### src/rtl/zbt_arb_pkg.sv
// Shared constants and types for the ZBT port arbiter: bus widths,
// pipeline latencies and the per-cycle slot type.
package zbt_arb_pkg;

  localparam int ZBT_ADDR_W = 19;
  localparam int ZBT_DATA_W = 36;
  localparam int ZBT_WR_LAT = 2;
  localparam int ZBT_RD_LAT = 3;

  typedef enum logic [1:0] {
    SLOT_IDLE,
    SLOT_RD,
    SLOT_WR
  } slot_t;

endpackage

### src/rtl/zbt_wr_fifo.sv
// Small synchronous FIFO buffering camera writes (address + data) ahead of
// the ZBT arbiter. A push while full is accepted only if the head pops.
module zbt_wr_fifo
  import zbt_arb_pkg::*;
#(
  parameter int WR_DEPTH = 4,
  parameter int ADDR_W   = ZBT_ADDR_W,
  parameter int DATA_W   = ZBT_DATA_W
) (
  input  logic              clk,
  input  logic              reset,
  input  logic              push,
  input  logic [ADDR_W-1:0] push_addr,
  input  logic [DATA_W-1:0] push_data,
  input  logic              pop,
  output logic [ADDR_W-1:0] head_addr,
  output logic [DATA_W-1:0] head_data,
  output logic              empty,
  output logic              full
);

  localparam int PW = $clog2(WR_DEPTH);

  logic [PW:0]               wr_ptr_q, wr_ptr_d;
  logic [PW:0]               rd_ptr_q, rd_ptr_d;
  logic [ADDR_W+DATA_W-1:0]  store [WR_DEPTH];
  logic                      push_ok;
  logic                      pop_ok;

  // Wrap bit differs and index bits match: every slot is occupied.
  assign empty   = (wr_ptr_q == rd_ptr_q);
  assign full    = (wr_ptr_q[PW] != rd_ptr_q[PW]) &&
                   (wr_ptr_q[PW-1:0] == rd_ptr_q[PW-1:0]);
  assign pop_ok  = pop && !empty;
  assign push_ok = push && (!full || pop_ok);

  assign {head_addr, head_data} = store[rd_ptr_q[PW-1:0]];

  always_comb begin
    wr_ptr_d = wr_ptr_q;
    rd_ptr_d = rd_ptr_q;
    if (push_ok) wr_ptr_d = wr_ptr_q + 1'b1;
    if (pop_ok)  rd_ptr_d = rd_ptr_q + 1'b1;
  end

  always_ff @(posedge clk or posedge reset) begin
    if (reset) begin
      wr_ptr_q <= '0;
      rd_ptr_q <= '0;
    end else begin
      wr_ptr_q <= wr_ptr_d;
      rd_ptr_q <= rd_ptr_d;
    end
  end

  always_ff @(posedge clk) begin
    if (push_ok) store[wr_ptr_q[PW-1:0]] <= {push_addr, push_data};
  end

endmodule

### src/rtl/zbt_port_arbiter.sv
// Shares one ZBT bank between buffered camera writes and display reads, with
// read priority and a bounded write wait. ZBT_ARB_OVF_COUNT_EN enables ovf_count.
module zbt_port_arbiter
  import zbt_arb_pkg::*;
#(
  parameter int WR_DEPTH   = 4,
  parameter int STARVE_MAX = 8
) (
  input  logic                  clk,
  input  logic                  reset,
  input  logic                  wr_req,
  input  logic [ZBT_ADDR_W-1:0] wr_addr,
  input  logic [ZBT_DATA_W-1:0] wr_data,
  output logic                  wr_full,
  input  logic                  rd_req,
  input  logic [ZBT_ADDR_W-1:0] rd_addr,
  output logic                  rd_grant,
  output logic [ZBT_DATA_W-1:0] rd_data,
  output logic                  rd_valid,
  output logic [ZBT_ADDR_W-1:0] mem_addr,
  output logic                  mem_we,
  output logic [ZBT_DATA_W-1:0] mem_wdata,
  input  logic [ZBT_DATA_W-1:0] mem_rdata,
  output logic [15:0]           ovf_count
);

  localparam int SW = $clog2(STARVE_MAX + 1);

  slot_t                  slot;
  logic                   fifo_pop, fifo_empty, fifo_full, force_wr;
  logic [ZBT_ADDR_W-1:0]  head_addr;
  logic [ZBT_DATA_W-1:0]  head_data;

  logic [SW-1:0]          starve_q, starve_d;
  logic [ZBT_ADDR_W-1:0]  mem_addr_q, mem_addr_d;
  logic                   mem_we_q, mem_we_d;
  logic [ZBT_DATA_W-1:0]  wpipe_q [ZBT_WR_LAT];
  logic [ZBT_DATA_W-1:0]  wpipe_d [ZBT_WR_LAT];
  logic [ZBT_DATA_W-1:0]  mem_wdata_q, mem_wdata_d;
  logic [ZBT_RD_LAT-1:0]  rpipe_q, rpipe_d;
  logic [ZBT_DATA_W-1:0]  rd_data_q, rd_data_d;
  logic                   rd_valid_q, rd_valid_d;

  zbt_wr_fifo #(
    .WR_DEPTH (WR_DEPTH),
    .ADDR_W   (ZBT_ADDR_W),
    .DATA_W   (ZBT_DATA_W)
  ) u_wr_fifo (
    .clk       (clk),
    .reset     (reset),
    .push      (wr_req),
    .push_addr (wr_addr),
    .push_data (wr_data),
    .pop       (fifo_pop),
    .head_addr (head_addr),
    .head_data (head_data),
    .empty     (fifo_empty),
    .full      (fifo_full)
  );

  assign force_wr = (starve_q == SW'(STARVE_MAX)) && !fifo_empty;

  always_comb begin
    slot = SLOT_IDLE;
    if (force_wr)         slot = SLOT_WR;
    else if (rd_req)      slot = SLOT_RD;
    else if (!fifo_empty) slot = SLOT_WR;
  end

  assign rd_grant = (slot == SLOT_RD);
  assign fifo_pop = (slot == SLOT_WR);
  assign wr_full  = fifo_full;

  always_comb begin
    mem_addr_d = mem_addr_q;
    mem_we_d   = 1'b0;
    case (slot)
      SLOT_WR: begin
        mem_addr_d = head_addr;
        mem_we_d   = 1'b1;
      end
      SLOT_RD: mem_addr_d = rd_addr;
      default: ;
    endcase

    starve_d = starve_q;
    if (fifo_empty || fifo_pop)        starve_d = '0;
    else if (starve_q != SW'(STARVE_MAX)) starve_d = starve_q + SW'(1);

    // Stage 0 holds the last written word so mem_wdata is stable between writes.
    wpipe_d[0] = fifo_pop ? head_data : wpipe_q[0];
    for (int i = 1; i < ZBT_WR_LAT; i++) wpipe_d[i] = wpipe_q[i-1];
    mem_wdata_d = wpipe_q[ZBT_WR_LAT-1];

    rpipe_d    = {rpipe_q[ZBT_RD_LAT-2:0], rd_grant};
    rd_valid_d = rpipe_q[ZBT_RD_LAT-1];
    rd_data_d  = rpipe_q[ZBT_RD_LAT-1] ? mem_rdata : rd_data_q;
  end

  always_ff @(posedge clk or posedge reset) begin
    if (reset) begin
      starve_q    <= '0;
      mem_addr_q  <= '0;
      mem_we_q    <= 1'b0;
      for (int i = 0; i < ZBT_WR_LAT; i++) wpipe_q[i] <= '0;
      mem_wdata_q <= '0;
      rpipe_q     <= '0;
      rd_data_q   <= '0;
      rd_valid_q  <= 1'b0;
    end else begin
      starve_q    <= starve_d;
      mem_addr_q  <= mem_addr_d;
      mem_we_q    <= mem_we_d;
      for (int i = 0; i < ZBT_WR_LAT; i++) wpipe_q[i] <= wpipe_d[i];
      mem_wdata_q <= mem_wdata_d;
      rpipe_q     <= rpipe_d;
      rd_data_q   <= rd_data_d;
      rd_valid_q  <= rd_valid_d;
    end
  end

  assign mem_addr  = mem_addr_q;
  assign mem_we    = mem_we_q;
  assign mem_wdata = mem_wdata_q;
  assign rd_data   = rd_data_q;
  assign rd_valid  = rd_valid_q;

`ifdef ZBT_ARB_OVF_COUNT_EN
  logic [15:0] ovf_q, ovf_d;
  logic        wr_drop;

  assign wr_drop = wr_req && fifo_full && !fifo_pop;

  always_comb begin
    ovf_d = ovf_q;
    if (wr_drop && (ovf_q != 16'hFFFF)) ovf_d = ovf_q + 16'd1;
  end

  always_ff @(posedge clk or posedge reset) begin
    if (reset) ovf_q <= '0;
    else       ovf_q <= ovf_d;
  end

  assign ovf_count = ovf_q;
`else
  assign ovf_count = '0;
`endif

endmodule

### config.mk
export PLATFORM = asap7
export DESIGN_NAME = zbt_port_arbiter
export DESIGN_NICKNAME = d
export VERILOG_FILES = /design/src/rtl/zbt_arb_pkg.sv /design/src/rtl/zbt_wr_fifo.sv /design/src/rtl/zbt_port_arbiter.sv
export SDC_FILE = /design/constraint.sdc
export NUM_CORES = 1
export LEC_CHECK = 0
export BUFFER_PORTS_ARGS = -buffer_cell BUFx2_ASAP7_75t_R
export CORE_MARGIN = 1
export CORE_UTILIZATION = 55
export CORNER = TC
export DETAILED_ROUTE_END_ITERATION = 7
export GPL_TIMING_DRIVEN = 0
export PLACE_DENSITY_LB_ADDON = 0.1
export SLEW_MARGIN = 40
export SYNTH_ARGS = -nofsm -noshare
export SYNTH_HDL_FRONTEND = slang
export SYNTH_SLANG_ARGS = --single-unit
### constraint.sdc
# times in ps, capacitances in fF
create_clock -name clk -period 1130 [get_ports clk]
set_input_delay 0 -clock clk [delete_from_list [all_inputs] [get_ports clk]]
set_output_delay 0 -clock clk [all_outputs]
set_load 2 [all_outputs]
==> results of run 1 <==
-- cell families (layout without fill, tap and decap cells) --
| kind of cell | Yosys count | after routing |
|---|---|---|
| xor+xnor | 12 | 12 |
| other cells | 2 | 194 |
| simple gates | 407 | 407 |
| buf+inv | 449 | 1269 |
| compound gates | 523 | 523 |
| flops | 398 | 398 |
-- cells in the final DEF (no fill, tap or decap), types with 20 or more instances in the layout --
cell / netlist / routed
BUFx2: 117 / 894
INVx1: 286 / 286
DFFHQNx1: 220 / 220
DFFASRHQNx1: 178 / 178
TIEHIx1: 1 / 178
OR4x1: 37 / 37
AO21x1: 94 / 94
NAND2x1: 279 / 279
BUFx16f: 0 / 25
OA21x2: 91 / 91
AND2x2: 40 / 40
NOR2x1: 20 / 20
AO211x2: 55 / 55
OAI22x1: 165 / 165
OA211x2: 110 / 110
-- worst register-to-register path, delay by kind of cell, from the launching register on --
family,cells,stage delay [ps]
buffers and inverters,4,137
flip-flops,1,83
AND/OR/NAND/NOR,1,28
AO/OA/AOI/OAI,3,80
-- state kept, by name, summed over array words and instances (netlist names), 3 cells and up --
name,flops
rpipe_q,3
mem_addr,19
u_wr_fifo.wr_ptr_q,3
rd_data,36
starve_q,4
wpipe_d,36
mem_wdata,36
mem_wdata_d,36
u_wr_fifo.store,220
u_wr_fifo.rd_ptr_q,3
-- power groups by stage --
stage               Clock [mW]  Sequential, mW  Combinational, mW
finish                   0.297           0.896               1.11
global route             0.309           0.906               1.15
CTS                      0.298           0.895               1.09
detailed placement           0           0.909              0.992
global placement             0           0.908              0.979
floorplan                    0           0.897              0.815
-- cell type report --
| class | instances | area, µm² |
|---|---|---|
| tie cells | 194 | 8.49 |
| repair buffers | 780 | 58.1 |
| clock buffers | 31 | 8.08 |
| fillers | 2318 | 134 |
| plain buffers | 163 | 15.8 |
| clock inverters | 9 | 0.642 |
| flip-flops and latches | 398 | 132 |
| well taps | 162 | 4.72 |
| inverters | 286 | 12.6 |
| multi-input cells | 942 | 107 |
-- per-layer routing --
| layer | share of wire [%] | up-vias | global-route usage, % |
|---|---|---|---|
| M1 | - | 7677 | - |
| M2 | 36 | 11200 | 29.9 |
| M3 | 52 | 1364 | 27.2 |
| M4 | 9.5 | 195 | 2.27 |
| M5 | 2.8 | 2 | 2.35 |
| M6 | 0 | 2 | 0 |
| M7 | 0.015 | - | 0 |
-- final timing paths --
| path | startpoint | cells after the start | slack [ps] | endpoint |
|---|---|---|---|---|
| worst max-delay path | u_wr_fifo.rd_ptr_q[0] | 6 | 752 | rd_grant |
| worst min-delay path | rd_addr[13] | 6 | 3 | mem_addr[13] |
| worst max register to register | starve_q[0] | 8 | 788 | u_wr_fifo.store[0][6] |
| worst min register to register | mem_wdata_d[3] | 1 | 39 | mem_wdata[3] |
| max in group asynchronous | reset | 10 | 958 | mem_addr[17] |
| min in group asynchronous | reset | 7 | 5 | wpipe_d[14] |
-- metrics by stage --
stage / power (mW) / util [%] / hold slack (ps) / area [µm²]
3_3_place_gp: 1.89 / 61.4 / 23.7 / 295
6_report: 2.30 / 72.1 / 2.88 / 347
3_5_place_dp: 1.90 / 61.7 / 11.3 / 297
2_1_floorplan: 1.71 / - / 7.14 / 275
5_1_grt: 2.37 / 72.1 / 0.712 / 347
4_1_cts: 2.28 / 70.8 / -28.5 / 340
-- cell usage after synthesis (all sizes together) (19+ instances only) --
master     instances  share of area (%)
BUF              163                5.9
OA211            110                4.8
NOR2              20               0.66
INV              286                4.7
OAI22            165                9.0
OA21              91                3.5
DFFASRHQN        178                 25
AO211             55                4.8
AO21              94                3.1
AND2              40                1.3
DFFHQN           220                 24
OR2               19               0.62
OR4               37                1.4
NAND2            279                9.1
==> flow_summary.yaml, run 1 <==
grt:
  grt.overflow.total: 0
  grt_pass1_wl_um: 9640
  grt_pass1_vias: 18700
  grtUsageTotal_pct: 12.7
  grt_max_degree: 38
power_and_ir_drop:
  power.switching_mw: 0.831
  p_sw_share_pct: 36.1
  power.share.clock_pct: 12.9
  combinationalPowerShare_pct: 48.1
  power.internal_mw: 1.47
  leakagePower_nw: 264
  p_per_area_nw_per_um2: 6630
  ir_drop_uv: 4240
  seqPwrFrac_pct: 39.0
hold_path:
  hp-class: "input port to flip-flop"
worst_setup_path:
  cp.required_ps: 1130
  crit_chain: "XNOR2x2, NAND3x1, NAND2x1, BUFx2, AND2x2, BUFx2"
  critPathTopFamily: "simple AND/OR/NAND/NOR gates"
  start_kind: "flip-flop"
  crit_buf_inv: 2
  end_kind: "output port"
  critPathSlowestCell: "DFFASRHQNx1"
  crit_type: "flip-flop to output port"
  cpPeakStageDelay_ps: 78
  cpMostUsedCell: "BUFx2"
  cp.arrival_ps: 378
  cp_max_fo: 10
sta:
  rsz0062_at_grt: "no"
  worstMarginPinSlew_ps: 125
  fin_crit_sh_pct: 33.4
  finalSetupTns_ps: 0
  maxSlewViolCount: 0
  hold_viol: 0
  slew_headroom_pct: 60.8
  fin_skew_ps: 9.80
  setup_viol: 0
  finalWorstSetupSlack_ps: 752
  finalCriticalPeriod_ps: 378
  fmax_mhz: 2650
clocking:
  cts_resized: 0
  post-cts-setup-buffers: 0
  clockRootBuffer: "BUFx8"
  h-tree-depth: 1
  clk_latency_ps: 94
  cts.path.max_buffers: 3
  path_clk_slew_ps: 18
  cts_buffers: 22
  cts_tree: "built"
  cts.sinks: 398
  postCtsHoldBufs: 480
route:
  m4_length_um: 617
  via_per_inst: 6.90
  drc: 0
  ant_nets: 0
  wl_m3_um: 3350
  num_vias: 20400
  wl_m2_um: 2330
  firstDrtPassIters: 4
  first_iter_violations: 482
  avgRoutedWirePerCell_um: 2.19
  wl_um: 6480
placement:
  place_congestion: 0.576
  place_hpwl_um: 4120
  place_ws_ps: 793
  dpl.cell_count: 2358
  port_buffers: 208
floorplan:
  die_w_um: 24.0
  initial_utilization_pct: 55.5
  num_rows: 81
  coreArea_um2: 481
  die_area_um2: 577
  fp.dieH_um: 24.0
  ios: 225
synth:
  synth_fa_ha_area_share_pct: 0
  yosys_warnings: 1
  netlist_area_um2: 267
  synthFlopType: "DFFHQNx1"
  synth_xor_xnor_area_share_pct: 0.727
  yosysSeqAreaShare_pct: 49.3
  synthCells: 1791
  synth_comb_area_leader: "compound AO/OA/AOI/OAI gates"
  synth-compound-area-share_pct: 25.7
  synthArstFlopShare_pct: 44.7
  yosys.area_share.simple_pct: 13.6
  ys_types: 32
  postSynthAreaPerCell_um2: 0.149
  ys_seq_elements: 398
finish:
  diodes: 0
  area_delta_synth_final_pct: 30.0
  num-nets-final: 2901
  drive_gt1_share_pct: 46.8
  finalNonFillerCells: 2965
outcome:
  status: "complete, no violations"
run:
  drv_cap: 0
No activity file was read; power rests on OpenSTA's default activity.
==> inputs of run 2 (changes only) <==
--- a/config.mk
+++ b/config.mk
@@ -7,7 +7,7 @@
 export LEC_CHECK = 0
 export BUFFER_PORTS_ARGS = -buffer_cell BUFx2_ASAP7_75t_R
 export CORE_MARGIN = 1
-export CORE_UTILIZATION = 55
+export CORE_UTILIZATION = 54
 export CORNER = TC
 export DETAILED_ROUTE_END_ITERATION = 7
 export GPL_TIMING_DRIVEN = 0
==> constraint.sdc (replaced) <==
# times in ps, capacitances in fF
create_clock -name clk -period 318 [get_ports clk]
set_input_delay 0 -clock clk [delete_from_list [all_inputs] [get_ports clk]]
set_output_delay 0 -clock clk [all_outputs]
set_load 2 [all_outputs]
==> flow_summary.yaml, run 2 (synthesis gave the netlist of run 1 again) <==
finish:
  fill_cells: 2423
  largest_reg_flops: 220
  area_delta_synth_final_pct: 29.8
  drive_gt1_share_pct: 46.2
  diodes: 0
  most-common-layout-cells: "830 x BUFx2, 285 x INVx1, 278 x NAND2x1"
  layout_commonest_cell: "BUFx2"
  num-nets-final: 2866
floorplan:
  die_w_um: 24.2
  ios: 225
  fp.dieH_um: 24.2
  die_area_um2: 587
  initial_utilization_pct: 54.3
  num_rows: 82
  coreArea_um2: 491
clocking:
  cts_buffers: 22
  clockRootBuffer: "BUFx8"
  cts.path.max_buffers: 3
  cts.sinks: 398
  h-tree-depth: 1
  clk_latency_ps: 94
  cts_tree: "built"
  path_clk_slew_ps: 19
route:
  num_vias: 20100
  drc: 0
  first_iter_violations: 389
  firstDrtPassIters: 4
  avgRoutedWirePerCell_um: 2.23
  wl_um: 6530
  ant_nets: 0
  via_per_inst: 6.86
power_and_ir_drop:
  p_sw_share_pct: 35.9
  power.switching_mw: 2.94
  combinationalPowerShare_pct: 48.1
  total_power_mw: 8.19
  leakagePower_nw: 266
  p_per_area_nw_per_um2: 23700
  power.share.clock_pct: 13.2
  ir_drop_uv: 8300
  power.internal_mw: 5.25
  seqPwrFrac_pct: 38.7
run:
  drv_cap: 0
sta:
  hold_viol: 0
  maxSlewViolCount: 0
  fin_crit_sh_pct: 101
  setup_viol: 6
  finalSetupTns_ps: -8.36
  finalCriticalPeriod_ps: 320
  fmax_mhz: 3120
  slew_headroom_pct: 49.2
  worstMarginPinSlew_ps: 163
  finalWorstSetupSlack_ps: -2.21
  rsz0062_at_grt: "yes"
  fin_skew_ps: 10.0
grt:
  m3_usage_pct: 28.6
  grtUsageTotal_pct: 12.8
  grt_pass1_wl_um: 9750
  grt_pass1_vias: 18800
  use_m4_pct: 2.19
  grt.overflow.total: 0
  busiest_layer: "M2"
  use_m2_pct: 29.1
  grt_max_degree: 61
worst_setup_path:
  cp_max_fo: 12
  end_kind: "flip-flop"
  cp.arrival_ps: 395
  start_kind: "flip-flop"
  crit_type: "flip-flop to flip-flop"
  reg2regPathDepth: 9
  cp.required_ps: 393
placement:
  place_hpwl_um: 4120
  port_buffers: 208
  place_congestion: 0.582
outcome:
  violations: "negative setup slack"
  status: "finished, violations left"
hold_path:
  hp-class: "input port to flip-flop"
  whs_path_depth: 6
[run 2: cell count changes in the layout (fill, tap and decap cells not counted), sizes merged]
cell / change
BUF: -30
INV: -5
[run 2: area by class of cell]
class	count	area (µm²)	share of cell area [%]
tie	194	8.49	2.45
clock inverter	4	0.248	0.0716
sequential	398	132	38.0
timing repair buffer	747	56.5	16.3
multi-input combinational	942	107	30.9
clock buffer	36	8.79	2.54
tap	164	4.78	1.38
buffer	161	16.3	4.70
inverter	286	12.6	3.64
[run 2: critical path, cell delays in order, from the launching register on]
cell         delay (ps)
DFFASRHQNx1          65
XNOR2x2              48
AND3x1               24
BUFx6f               19
BUFx12f              18
AO21x1               23
BUFx6f               23
BUFx12f              22
BUFx6f               31
OAI22x1              15
[run 2: power groups by stage]
stage	Combinational [mW]	Sequential [mW]	Clock (mW)
4_1_cts	3.84	3.17	1.08
3_3_place_gp	3.49	3.22	0
3_5_place_dp	3.53	3.23	0
2_1_floorplan	2.90	3.18	0
5_1_grt	4.10	3.21	1.12
6_report	3.94	3.17	1.08
[run 2: path summary, 6_finish.rpt]
check,from,endpoint,slack [ps]
max,u_wr_fifo.rd_ptr_q[0],u_wr_fifo.store[0][28],-2
min reg2reg,mem_wdata_d[13],mem_wdata[13],41
max reg2reg,u_wr_fifo.rd_ptr_q[0],u_wr_fifo.store[0][28],-2
max in group asynchronous,reset,mem_addr[5],133
min,wr_req,u_wr_fifo.wr_ptr_q[1],3
min in group asynchronous,reset,mem_wdata[9],9
[run 2: through the flow]
| stage | cells | cell area [µm²] | hold slack, ps | utilization (%) | setup WS, ps |
|---|---|---|---|---|---|
| floorplan | 1983 | 275 | 7.14 | - | 30.1 |
| global placement | 2355 | 295 | 23.9 | 60.1 | -22.7 |
| detailed placement | 2358 | 296 | 14.1 | 60.3 | -21.9 |
| CTS | 2896 | 343 | -23.4 | 69.7 | 0.177 |
| global route | 2932 | 346 | 1.72 | 70.5 | -5.91 |
| finish | 2932 | 346 | 3.34 | 70.5 | -2.21 |
[run 2: metal layers]
metal | vias to the layer above | wire length [µm]
M7 | - | 0
M3 | 1265 | 3400
M4 | 169 | 612
M2 | 11100 | 2330
M6 | 0 | 0
M1 | 7606 | -
M5 | 0 | 182
[run 2: what timing repair did]
| action | 4_1_cts | 5_1_grt |
|---|---|---|
| resized for setup | 11 | 29 |
| setup buffers | 14 | 5 |
| endpoints found under the hold margin | 454 | 15 |
| cloned | 0 | 4 |
| pin swaps | 5 | 21 |
| setup endpoints to repair | 76 | 168 |
| hold buffers | 484 | 29 |
==> inputs of run 3 (changes only) <==
--- a/config.mk
+++ b/config.mk
@@ -6,12 +6,14 @@
 export NUM_CORES = 1
 export LEC_CHECK = 0
 export BUFFER_PORTS_ARGS = -buffer_cell BUFx2_ASAP7_75t_R
+export CAP_MARGIN = 15
 export CORE_MARGIN = 1
 export CORE_UTILIZATION = 54
 export CORNER = TC
 export DETAILED_ROUTE_END_ITERATION = 7
 export GPL_TIMING_DRIVEN = 0
 export PLACE_DENSITY_LB_ADDON = 0.1
+export SETUP_SLACK_MARGIN = 30.0
 export SLEW_MARGIN = 40
 export SYNTH_ARGS = -nofsm -noshare
 export SYNTH_HDL_FRONTEND = slang
==> flow_summary.yaml, run 3 (synthesis gave the netlist of run 1 again) <==
outcome:
  status: "complete, no violations"
placement:
  port_buffers: 208
  place_hpwl_um: 4120
  place_area_um2: 296
  place_congestion: 0.582
floorplan:
  die_area_um2: 587
  die_w_um: 24.2
  coreArea_um2: 491
  initial_utilization_pct: 54.3
  ios: 225
  num_rows: 82
  fp.dieH_um: 24.2
worst_setup_path:
  critPathSlowestCell: "DFFASRHQNx1"
  cp_max_fo: 8
  crit_chain: "XNOR2x2, AND3x1, BUFx6f, BUFx12f, AO21x1, BUFx6f, BUFx6f, BUFx12f, BUFx12f, OAI22x1"
  regToRegSetupSlack_ps: 3
  critPathTopFamily: "buffers and inverters"
  end_kind: "flip-flop"
  start_kind: "flip-flop"
  crit_type: "flip-flop to flip-flop"
  cpPeakStageDelay_ps: 65
  cp.arrival_ps: 390
  crit_buf_inv: 6
  cp.required_ps: 393
finish:
  final_area_um2: 352
  layout_commonest_cell: "BUFx2"
  most-common-layout-cells: "734 x BUFx2, 284 x INVx1, 278 x NAND2x1"
  drive_gt1_share_pct: 45.8
  post-route-util_pct: 71.6
  num-nets-final: 2842
  largest_reg_flops: 220
  area_delta_synth_final_pct: 32.0
  diodes: 0
route:
  firstDrtPassIters: 4
  first_iter_violations: 405
  wl_m3_um: 3460
  via_per_inst: 6.97
  num_vias: 20300
  wl_um: 6630
  avgRoutedWirePerCell_um: 2.28
  drc: 0
  wl_m2_um: 2350
  ant_nets: 0
  m4_length_um: 599
  highest_layer: "M7"
power_and_ir_drop:
  leakagePower_nw: 279
  power.switching_mw: 2.99
  ir_drop_uv: 8240
  seqPwrFrac_pct: 37.6
  power.internal_mw: 5.44
  p_per_area_nw_per_um2: 24000
  p_sw_share_pct: 35.5
  combinationalPowerShare_pct: 49.6
  power.share.clock_pct: 12.8
  total_power_mw: 8.43
sta:
  rsz0062_at_grt: "yes"
  finalCriticalPeriod_ps: 315
  fin_skew_ps: 10.3
  slew_headroom_pct: 49.4
  hold_ws_ps: 3.81
  hold_viol: 0
  maxSlewViolCount: 0
  worstMarginPinSlew_ps: 162
  fin_crit_sh_pct: 99.1
  finalSetupTns_ps: 0
  fmax_mhz: 3170
  setup_viol: 0
clocking:
  cts_buffers: 22
  clk_latency_ps: 95
  h-tree-depth: 1
  cts.sinks: 398
  cts_tree: "built"
  path_clk_slew_ps: 18
  clockRootBuffer: "BUFx8"
  cts.path.max_buffers: 3
grt:
  grt_pass1_wl_um: 10100
  grt.overflow.total: 0
  grt_max_degree: 61
  grt_pass1_vias: 19000
  grtUsageTotal_pct: 13.4
hold_path:
  hp-class: "input port to flip-flop"
run:
  drv_cap: 0
[run 3: path summary, 6_finish.rpt]
| path | depth (start not counted) | to | startpoint |
|---|---|---|---|
| max reg2reg | 10 | u_wr_fifo.store[1][28] | u_wr_fifo.rd_ptr_q[0] |
| min reg2reg | 1 | mem_wdata[33] | mem_wdata_d[33] |
| min | 7 | u_wr_fifo.store[0][33] | wr_data[33] |
| max in group asynchronous | 8 | mem_addr[7] | reset |
| min in group asynchronous | 6 | mem_wdata[9] | reset |
| max | 10 | u_wr_fifo.store[1][28] | u_wr_fifo.rd_ptr_q[0] |
[run 3: per-stage QoR]
step | instances | worst slack [ps]
after floorplan | 1983 | 30.1
after global placement | 2355 | -22.7
after detailed placement | 2358 | -21.9
after CTS | 2901 | 6.91
after global routing | 2908 | -3.66
final | 2908 | 2.79
[run 3: final cells by class]
class	count	area [µm²]
Inverter	286	12.6
Fill cell	2351	139
Sequential cell	398	132
Clock buffer	36	8.79
Clock inverter	4	0.248
Buffer	163	19.7
Timing Repair Buffer	721	58.9
Multi-Input combinational cell	942	107
Tap cell	164	4.78
Tie cell	194	8.49
[run 3: power by group through the flow]
| stage | logic [mW] | clock network [mW] | registers (mW) |
|---|---|---|---|
| after global placement | 3.49 | 0 | 3.22 |
| after CTS | 4.03 | 1.08 | 3.17 |
| after detailed placement | 3.53 | 0 | 3.23 |
| after global routing | 4.34 | 1.12 | 3.21 |
| final | 4.18 | 1.08 | 3.17 |
| after floorplan | 2.90 | 0 | 3.18 |
[run 3: repair_timing]
action	in CTS	in global routing
gates resized for setup	169	47
setup endpoints to repair	272	268
endpoints found under the hold margin	454	0
pin swaps	76	59
hold buffers	461	0
setup buffers	23	5
cloned	19	2
[run 3: routing by layer]
layer  vias to the layer above  global-route usage [%]
M7                           -                   0.162
M6                           4                       0
M5                           4                    2.71
M4                         197                    2.19
M3                        1312                    29.7
M2                       11200                    30.2
M1                        7558                       -
[run 3: worst reg2reg max path, delay by kind of cell (launching register included)]
| kind | cells | stage delay (ps) |
|---|---|---|
| buf+inv | 6 | 130 |
| simple gates | 1 | 21 |
| compound gates | 2 | 38 |
| xor+xnor | 1 | 43 |
| flops | 1 | 65 |
